[src/rtl/rmw_long_latency_p_pkg.sv]
// Shared types for the read-modify-write engine: command opcodes and per-entry lifecycle.
package rmw_long_latency_p_pkg;

    typedef enum logic [1:0] {
        OP_NOP  = 2'd0,
        OP_ADDI = 2'd1,
        OP_SUBI = 2'd2,
        OP_MOVI = 2'd3
    } op_t;

    typedef enum logic [1:0] {
        ST_IDLE,
        ST_WAIT,
        ST_WB
    } entry_state_t;

endpackage

[src/rtl/rmw_long_latency_p_if.sv]
// Command, lookup, response and write-back bus of the read-modify-write engine.
interface rmw_long_latency_p_if
    import rmw_long_latency_p_pkg::*;
#(
    parameter int W     = 32,
    parameter int ID_W  = 16,
    parameter int TAG_W = 4
);
    logic             issue_vld;
    logic [ID_W-1:0]  issue_id;
    logic [W-1:0]     issue_imm;
    op_t              issue_op;
    logic             issue_rdy;
    logic             lk_vld;
    logic [TAG_W-1:0] lk_tag;
    logic [ID_W-1:0]  lk_id;
    logic             lk_rdy;
    logic             rsp_vld;
    logic [TAG_W-1:0] rsp_tag;
    logic [W-1:0]     rsp_word;
    logic             wr_vld;
    logic [ID_W-1:0]  wr_id;
    logic [W-1:0]     wr_word;
    logic             busy;

    modport master (
        output issue_vld, issue_id, issue_imm, issue_op, lk_rdy, rsp_vld, rsp_tag, rsp_word,
        input  issue_rdy, lk_vld, lk_tag, lk_id, wr_vld, wr_id, wr_word, busy
    );

    modport slave (
        input  issue_vld, issue_id, issue_imm, issue_op, lk_rdy, rsp_vld, rsp_tag, rsp_word,
        output issue_rdy, lk_vld, lk_tag, lk_id, wr_vld, wr_id, wr_word, busy
    );

endinterface

[src/rtl/rmw_long_latency_p_alloc.sv]
// Picks the lowest-index idle entry for a new lookup.
module rmw_long_latency_p_alloc #(
    parameter int N     = 16,
    parameter int TAG_W = 4
) (
    input  logic [N-1:0]     idle,
    output logic             found,
    output logic [TAG_W-1:0] tag
);

    // Scanning downwards lets the lowest set bit win.
    always_comb begin
        found = 1'b0;
        tag   = '0;
        for (int i = N - 1; i >= 0; i--) begin
            if (idle[i]) begin
                found = 1'b1;
                tag   = TAG_W'(i);
            end
        end
    end

endmodule

[src/rtl/rmw_long_latency_p.sv]
// Read-modify-write engine with tagged, out-of-order lookups into a long-latency table.
// Define RMW_LONG_LATENCY_P_COALESCE_EN to fold same-id commands into a still-waiting lookup.
module rmw_long_latency_p
    import rmw_long_latency_p_pkg::*;
#(
    parameter int W           = 32,
    parameter int ID_W        = 16,
    parameter int IN_FLIGHT_N = 16
) (
    input logic                 clk,
    input logic                 rst_n,
    rmw_long_latency_p_if.slave bus
);
    localparam int TAG_W = (IN_FLIGHT_N > 1) ? $clog2(IN_FLIGHT_N) : 1;

    typedef struct packed {
        logic         is_mov;
        logic [W-1:0] val;
    } acc_t;

    function automatic acc_t op_to_acc(input op_t op, input logic [W-1:0] imm);
        acc_t a;
        a.is_mov = (op == OP_MOVI);
        a.val    = (op == OP_SUBI) ? -imm : imm;
        return a;
    endfunction

    entry_state_t     state  [IN_FLIGHT_N];
    logic [ID_W-1:0]  ent_id [IN_FLIGHT_N];
    acc_t             acc    [IN_FLIGHT_N];
    logic [IN_FLIGHT_N-1:0] idle_bits;
    logic             hit;
    logic             found;
    logic [TAG_W-1:0] alloc_tag;
    logic             issue_rdy_c;
    logic             lk_vld_c;
    logic             rsp_ok;
    logic             wr_vld_q;
    logic [ID_W-1:0]  wr_id_q;
    logic [W-1:0]     wr_word_q;

    always_comb begin
        idle_bits = '0;
        hit       = 1'b0;
        for (int i = 0; i < IN_FLIGHT_N; i++) begin
            idle_bits[i] = (state[i] == ST_IDLE);
            if (state[i] != ST_IDLE && ent_id[i] == bus.issue_id) hit = 1'b1;
        end
    end

    rmw_long_latency_p_alloc #(.N(IN_FLIGHT_N), .TAG_W(TAG_W)) u_alloc (
        .idle  (idle_bits),
        .found (found),
        .tag   (alloc_tag)
    );

`ifdef RMW_LONG_LATENCY_P_COALESCE_EN
    logic [TAG_W-1:0] hit_idx;
    logic             merge;

    function automatic acc_t compose(input acc_t old_acc, input acc_t new_acc);
        acc_t r;
        r.is_mov = new_acc.is_mov ? 1'b1 : old_acc.is_mov;
        r.val    = new_acc.is_mov ? new_acc.val : old_acc.val + new_acc.val;
        return r;
    endfunction

    always_comb begin
        hit_idx = '0;
        for (int i = 0; i < IN_FLIGHT_N; i++) begin
            if (state[i] != ST_IDLE && ent_id[i] == bus.issue_id) hit_idx = TAG_W'(i);
        end
    end
`endif

    // A hit never allocates: either it folds into a waiting entry or it stalls until the id drains.
    always_comb begin
        issue_rdy_c = 1'b0;
        lk_vld_c    = 1'b0;
`ifdef RMW_LONG_LATENCY_P_COALESCE_EN
        merge       = 1'b0;
`endif
        if (rst_n) begin
            if (bus.issue_op == OP_NOP) begin
                issue_rdy_c = 1'b1;
            end else if (hit) begin
`ifdef RMW_LONG_LATENCY_P_COALESCE_EN
                if (state[hit_idx] == ST_WAIT && !(bus.rsp_vld && bus.rsp_tag == hit_idx)) begin
                    issue_rdy_c = 1'b1;
                    merge       = bus.issue_vld;
                end
`endif
            end else if (found) begin
                lk_vld_c    = bus.issue_vld;
                issue_rdy_c = bus.lk_rdy;
            end
        end
    end

    assign rsp_ok = bus.rsp_vld && (state[bus.rsp_tag] == ST_WAIT);

    // WB lasts exactly one cycle, the cycle the registered write-back is visible.
    always_ff @(posedge clk or negedge rst_n) begin
        if (!rst_n) begin
            for (int i = 0; i < IN_FLIGHT_N; i++) begin
                state[i]  <= ST_IDLE;
                ent_id[i] <= '0;
                acc[i]    <= '0;
            end
            wr_vld_q  <= 1'b0;
            wr_id_q   <= '0;
            wr_word_q <= '0;
        end else begin
            wr_vld_q <= 1'b0;
            for (int i = 0; i < IN_FLIGHT_N; i++) begin
                if (state[i] == ST_WB) state[i] <= ST_IDLE;
            end
            if (rsp_ok) begin
                state[bus.rsp_tag] <= ST_WB;
                wr_vld_q  <= 1'b1;
                wr_id_q   <= ent_id[bus.rsp_tag];
                wr_word_q <= acc[bus.rsp_tag].is_mov ? acc[bus.rsp_tag].val
                                                      : bus.rsp_word + acc[bus.rsp_tag].val;
            end
            if (lk_vld_c && bus.lk_rdy) begin
                state[alloc_tag]  <= ST_WAIT;
                ent_id[alloc_tag] <= bus.issue_id;
                acc[alloc_tag]    <= op_to_acc(bus.issue_op, bus.issue_imm);
            end
`ifdef RMW_LONG_LATENCY_P_COALESCE_EN
            if (merge) acc[hit_idx] <= compose(acc[hit_idx], op_to_acc(bus.issue_op, bus.issue_imm));
`endif
        end
    end

    // Responses to a tag that is not waiting (e.g. stale after a reset) are dropped.
    always @(posedge clk) begin
        if (rst_n && bus.rsp_vld)
            assert (state[bus.rsp_tag] == ST_WAIT)
            else $warning("response on tag %0d which has no lookup waiting", bus.rsp_tag);
    end

    assign bus.issue_rdy = issue_rdy_c;
    assign bus.lk_vld    = lk_vld_c;
    assign bus.lk_tag    = alloc_tag;
    assign bus.lk_id     = bus.issue_id;
    assign bus.wr_vld    = wr_vld_q;
    assign bus.wr_id     = wr_id_q;
    assign bus.wr_word   = wr_word_q;
    assign bus.busy      = ~&idle_bits;

endmodule

[src/flat_wrapper.sv]
// flat-port wrapper written by rule: the top's interface ports become plain ports
module rmw_long_latency_p_flat import rmw_long_latency_p_pkg::*;
#(
    parameter int W           = 32,
    parameter int ID_W        = 16,
    parameter int IN_FLIGHT_N = 16
)
  (clk, rst_n, bus_issue_vld, bus_issue_id, bus_issue_imm, bus_issue_op, bus_lk_rdy, bus_rsp_vld, bus_rsp_tag, bus_rsp_word, bus_issue_rdy, bus_lk_vld, bus_lk_tag, bus_lk_id, bus_wr_vld, bus_wr_id, bus_wr_word, bus_busy);
  rmw_long_latency_p_if #(.W(W), .ID_W(ID_W), .TAG_W(4)) bus_i ();
  input logic clk;
  input logic rst_n;
  input wire logic [$bits(bus_i.issue_vld)-1:0] bus_issue_vld;
  input wire logic [$bits(bus_i.issue_id)-1:0] bus_issue_id;
  input wire logic [$bits(bus_i.issue_imm)-1:0] bus_issue_imm;
  input wire logic [$bits(bus_i.issue_op)-1:0] bus_issue_op;
  input wire logic [$bits(bus_i.lk_rdy)-1:0] bus_lk_rdy;
  input wire logic [$bits(bus_i.rsp_vld)-1:0] bus_rsp_vld;
  input wire logic [$bits(bus_i.rsp_tag)-1:0] bus_rsp_tag;
  input wire logic [$bits(bus_i.rsp_word)-1:0] bus_rsp_word;
  output wire logic [$bits(bus_i.issue_rdy)-1:0] bus_issue_rdy;
  output wire logic [$bits(bus_i.lk_vld)-1:0] bus_lk_vld;
  output wire logic [$bits(bus_i.lk_tag)-1:0] bus_lk_tag;
  output wire logic [$bits(bus_i.lk_id)-1:0] bus_lk_id;
  output wire logic [$bits(bus_i.wr_vld)-1:0] bus_wr_vld;
  output wire logic [$bits(bus_i.wr_id)-1:0] bus_wr_id;
  output wire logic [$bits(bus_i.wr_word)-1:0] bus_wr_word;
  output wire logic [$bits(bus_i.busy)-1:0] bus_busy;
  assign bus_i.issue_vld = bus_issue_vld;
  assign bus_i.issue_id = bus_issue_id;
  assign bus_i.issue_imm = bus_issue_imm;
  assign bus_i.issue_op = bus_issue_op;
  assign bus_i.lk_rdy = bus_lk_rdy;
  assign bus_i.rsp_vld = bus_rsp_vld;
  assign bus_i.rsp_tag = bus_rsp_tag;
  assign bus_i.rsp_word = bus_rsp_word;
  assign bus_issue_rdy = bus_i.issue_rdy;
  assign bus_lk_vld = bus_i.lk_vld;
  assign bus_lk_tag = bus_i.lk_tag;
  assign bus_lk_id = bus_i.lk_id;
  assign bus_wr_vld = bus_i.wr_vld;
  assign bus_wr_id = bus_i.wr_id;
  assign bus_wr_word = bus_i.wr_word;
  assign bus_busy = bus_i.busy;
  rmw_long_latency_p #(.W(W), .ID_W(ID_W), .IN_FLIGHT_N(IN_FLIGHT_N)) u_core (.clk(clk), .rst_n(rst_n), .bus(bus_i));
endmodule
[config.mk]
export PLATFORM = ihp-sg13g2
export DESIGN_NAME = rmw_long_latency_p_flat
export DESIGN_NICKNAME = d
export VERILOG_FILES = /design/src/rtl/rmw_long_latency_p_pkg.sv /design/src/rtl/rmw_long_latency_p_if.sv /design/src/rtl/rmw_long_latency_p_alloc.sv /design/src/rtl/rmw_long_latency_p.sv /design/src/flat_wrapper.sv
export SDC_FILE = /design/constraint.sdc
export NUM_CORES = 2
export LEC_CHECK = 0
export ABC_CLOCK_PERIOD_IN_PS = 2990
export BUFFER_PORTS_ARGS = -buffer_cell sg13g2_buf_2
export CAP_MARGIN = 20
export CELL_PAD_IN_SITES_DETAIL_PLACEMENT = 0
export CELL_PAD_IN_SITES_GLOBAL_PLACEMENT = 1
export CORE_AREA = 18 18 446 449
export DETAILED_ROUTE_END_ITERATION = 10
export DIE_AREA = 0 0 464 467
export PLACE_DENSITY = 0.79
export SYNTH_ARGS = -nofsm -noshare
export SYNTH_HDL_FRONTEND = slang
export SYNTH_SLANG_ARGS = --single-unit
[constraint.sdc]
create_clock -name clk -period 2.99 [get_ports clk]
set_input_delay 0.299 -clock clk [delete_from_list [all_inputs] [get_ports clk]]
set_output_delay 0.299 -clock clk [all_outputs]
set_load 0.05 [all_outputs]
==> out/qor.log <==
[floorplanning] # Taps 0
[synth] mean post-synth cell area 20.4 um2
[timing] Max Clock Skew 18.3 ps
[setup_path] critical path data required time 3230 ps
[synth] post-synthesis instance area 0.0818 mm2
[synth] largest family of logic cells by synthesized area multiplexers
[pwr] peak supply drop 6820 uV
[global_routing] initial antenna violation count 3
[synth] synth top area cells dfrbpq_1 (52%), mux4_1 (10%), mux2_1 (8.3%)
[timing] period utilisation layout 95.1%
[synth] most used flip-flop cell after synthesis dfrbpq_1
[floorplanning] site row count 113
[layout] non-filler cells, final 4731
[timing] count of final max-slew check failures 0
[route] Antenna Nets Post-Route 0
[place] routability cong. 0.486
[outcome] run status finished with violations
[synth] Warnings, synthesis 1
[layout] share of layout cells above drive strength 1 14.4%
[pwr] total power after layout 33.2 mW
[setup_path] Worst Path Max Fanout 8
[layout] Post-Layout Inst Area 0.0956 mm2
[route] Iteration-0 DRC Markers 1785
[floorplanning] Chip Height 467 um
[clock_network] CTS Buf Count 126
[layout] ANT cells 0
[floorplanning] initial core utilization 44.8%
[timing] setup repair after global routing missed its margin yes
[setup_path] critical path endpoint category register
[floorplanning] Die Area 0.217 mm2
[route] Via density 6.96
[setup_path] Data arrival, critical path 3090 ps
[floorplanning] die outline width 464 um
[clock_network] Post-CTS Hold Buffers 0
[synth] mux cell area share after synthesis 18.8%
[clock_network] clock sink total 865
[clock_network] root buffer cell buf_16
[synth] area share of the leading cell type in the synthesized netlist 51.8%
[layout] # nets final 4819
[synth] Net Count, Synth 4096
[synth] compound-cell area share of the yosys netlist 8.00%
[outcome] failing checks fanout limit
[synth] most used standard cell by instance count after synthesis dfrbpq_1
[route] total number of vias 32933
[place] DP Wirelength 145000 um
[clock_network] H-tree levels 4
[layout] synthesis-to-finish area growth 16.8%
[timing] Max Freq 0.352 GHz
[synth] simple-gate area share of the yosys netlist 9.74%
[timing] final number of setup-violating endpoints 0
[timing] number of hold violations in the final report 0
[synth] number of different library cells in the post-synthesis netlist 37
[setup_path] Worst Setup Start Kind input pin
[global_routing] total gr overflow 0
[pwr] leakage power total 6210 nW
[min_path] Min-Delay Path Class input pin to register
[layout] share of the core filled with cells 52.3%
[place] number of cells in the design after placement 4589
[global_routing] global-route wire length before repair 272000 um
[floorplanning] core outline area 0.183 mm2
[route] DRC violations left 0
[global_routing] GRT Util Overall 10.9%
[pwr] total power divided by cell area 348 mW/mm2
[timing] min Tclk post-route 2840 ps
[timing] Max-slew headroom 77.8%
[route] WL/cell 39.4 um
[synth] synthesis-stage register bit count 865
[setup_path] worst setup path category input pin to register
[place] Placed Area 0.0894 mm2
[clock_network] Max clock buf depth 3
[clock_network] later-pin clock latency in the skew report 370 ps
[floorplanning] top-level I/O count 163
[route] total iterations of the first detailed-routing run 5
[synth] synthesized netlist cell count 4005
[place] number of input and output port buffers inserted 162
[synth] Post-synth top cells dfrbpq_1 (865), nor2_1 (494), a21oi_1 (396)
[clock_network] clock-pin transition on the worst setup and hold timing paths 30 ps
[global_routing] largest net degree at the start of global routing 17
[clock_network] TritonCTS clock tree built
[synth] cell type with the largest total area after synthesis dfrbpq_1
[job] number of max-cap violations 0
[synth] sequential share of the synthesized area 51.8%
[route] Routed WL 186000 um
[setup_path] setup slack on the worst flop-to-flop path 160 ps
[global_routing] via count of the first global-routing pass 33980
[timing] transition time at the pin with the least slew margin 558 ps
[timing] number of max-fanout violations in the final report 1
[synth] xor/xnor cell area share of the yosys netlist 6.14%
==> registers in the layout (all words and copies together) (netlist names) <==
| signal | cells |
|---|---|
| u_core.acc | 528 |
| u_core.bus.wr_word | 32 |
| u_core.bus.wr_id | 16 |
| u_core.bus.wr_vld | 1 |
| u_core.state | 32 |
| u_core.ent_id | 256 |
==> metrics by stage <==
stage / hold slack, ps / setup slack [ps] / setup TNS, ps
after global routing: 148 / -81.3 / -287
after detailed placement: 277 / -580 / -20590
after global placement: 271 / -528 / -9850
after CTS: 124 / 3.70 / 0
after floorplan: 262 / 178 / 0
final: 213 / 147 / 0
==> area by class of cell <==
cell class | count | area, um2
flip-flops and latches | 865 | 42400
multi-input cells | 2625 | 34900
inverters | 42 | 230
fillers | 9456 | 87100
clock buffers | 130 | 5900
clock inverters | 1 | 5.44
repair buffers | 1068 | 12100
==> worst paths after layout <==
kind	start	to	cells past startpoint
min	bus_issue_imm[20]	u_core.acc[317]$_DFFE_PN0P_	3
max reg2reg	u_core.acc[264]$_DFFE_PN0P_	u_core.bus.wr_word[30]$_DFFE_PN0P_	19
min in group asynchronous	rst_n	u_core.acc[185]$_DFFE_PN0P_	3
min reg2reg	u_core.acc[526]$_DFFE_PN0P_	u_core.acc[526]$_DFFE_PN0P_	2
max in group asynchronous	rst_n	u_core.acc[489]$_DFFE_PN0P_	7
max	bus_rsp_tag[3]	u_core.bus.wr_word[30]$_DFFE_PN0P_	21
==> layout by cell type, fill, tap and decap left out, types with 25 or more instances in the layout <==
cell type,n
a21oi_1,395
nor3_1,42
nand4_1,33
nor2b_1,29
o21ai_1,233
xnor2_1,136
nand3_1,25
buf_2,261
mux2_1,374
buf_1,566
buf_4,55
inv_1,42
buf_16,151
nor4_1,50
dfrbpq_1,859
nor2_1,492
xor2_1,210
mux4_1,225
buf_8,165
nand2_1,224
==> metal layers <==
layer | global-route usage [%] | wire length (um) | vias up
Metal1 | - | - | 16289
Metal3 | 18.4 | 86900 | 695
Metal5 | 0 | 60 | -
Metal2 | 25.8 | 94100 | 15945
Metal4 | 0.0885 | 5150 | 4
==> critical path, cell delays in order <==
cell,delay (ps)
buf_4,110
buf_8,110
mux2_1,160
mux4_1,200
a221oi_1,140
buf_2,130
nor3_2,40
nor4_2,210
nand3b_1,130
nand3_1,80
buf_4,110
a221oi_1,260
buf_2,160
o21ai_1,70
a221oi_1,200
buf_2,140
nand3_1,90
and2_2,120
buf_1,80
nor4_2,120
or2_1,100
==> repair_timing <==
| item | 4_1_cts | 5_1_grt |
|---|---|---|
| pin swaps | 2 | 15 |
| endpoints found under the setup margin | 6 | 287 |
| setup buffers | 2 | 9 |
| gates cloned | 0 | 0 |
| gates resized for setup | 1 | 30 |
==> cell families (layout without fill, tap and decap cells) <==
group	after synthesis	count (layout)
simple gates	986	986
flops	865	865
buf+inv	515	1241
mux	599	599
compound gates	694	694
xor+xnor	346	346
==> power by group <==
| group | switching, mW | internal (mW) |
|---|---|---|
| Combinational | 2.57 | 2.21 |
| Clock | 3.46 | 6.31 |
| Sequential | 0.733 | 17.9 |
| Total | 6.76 | 26.5 |
Note: power is estimated with default switching activity, not from simulation.
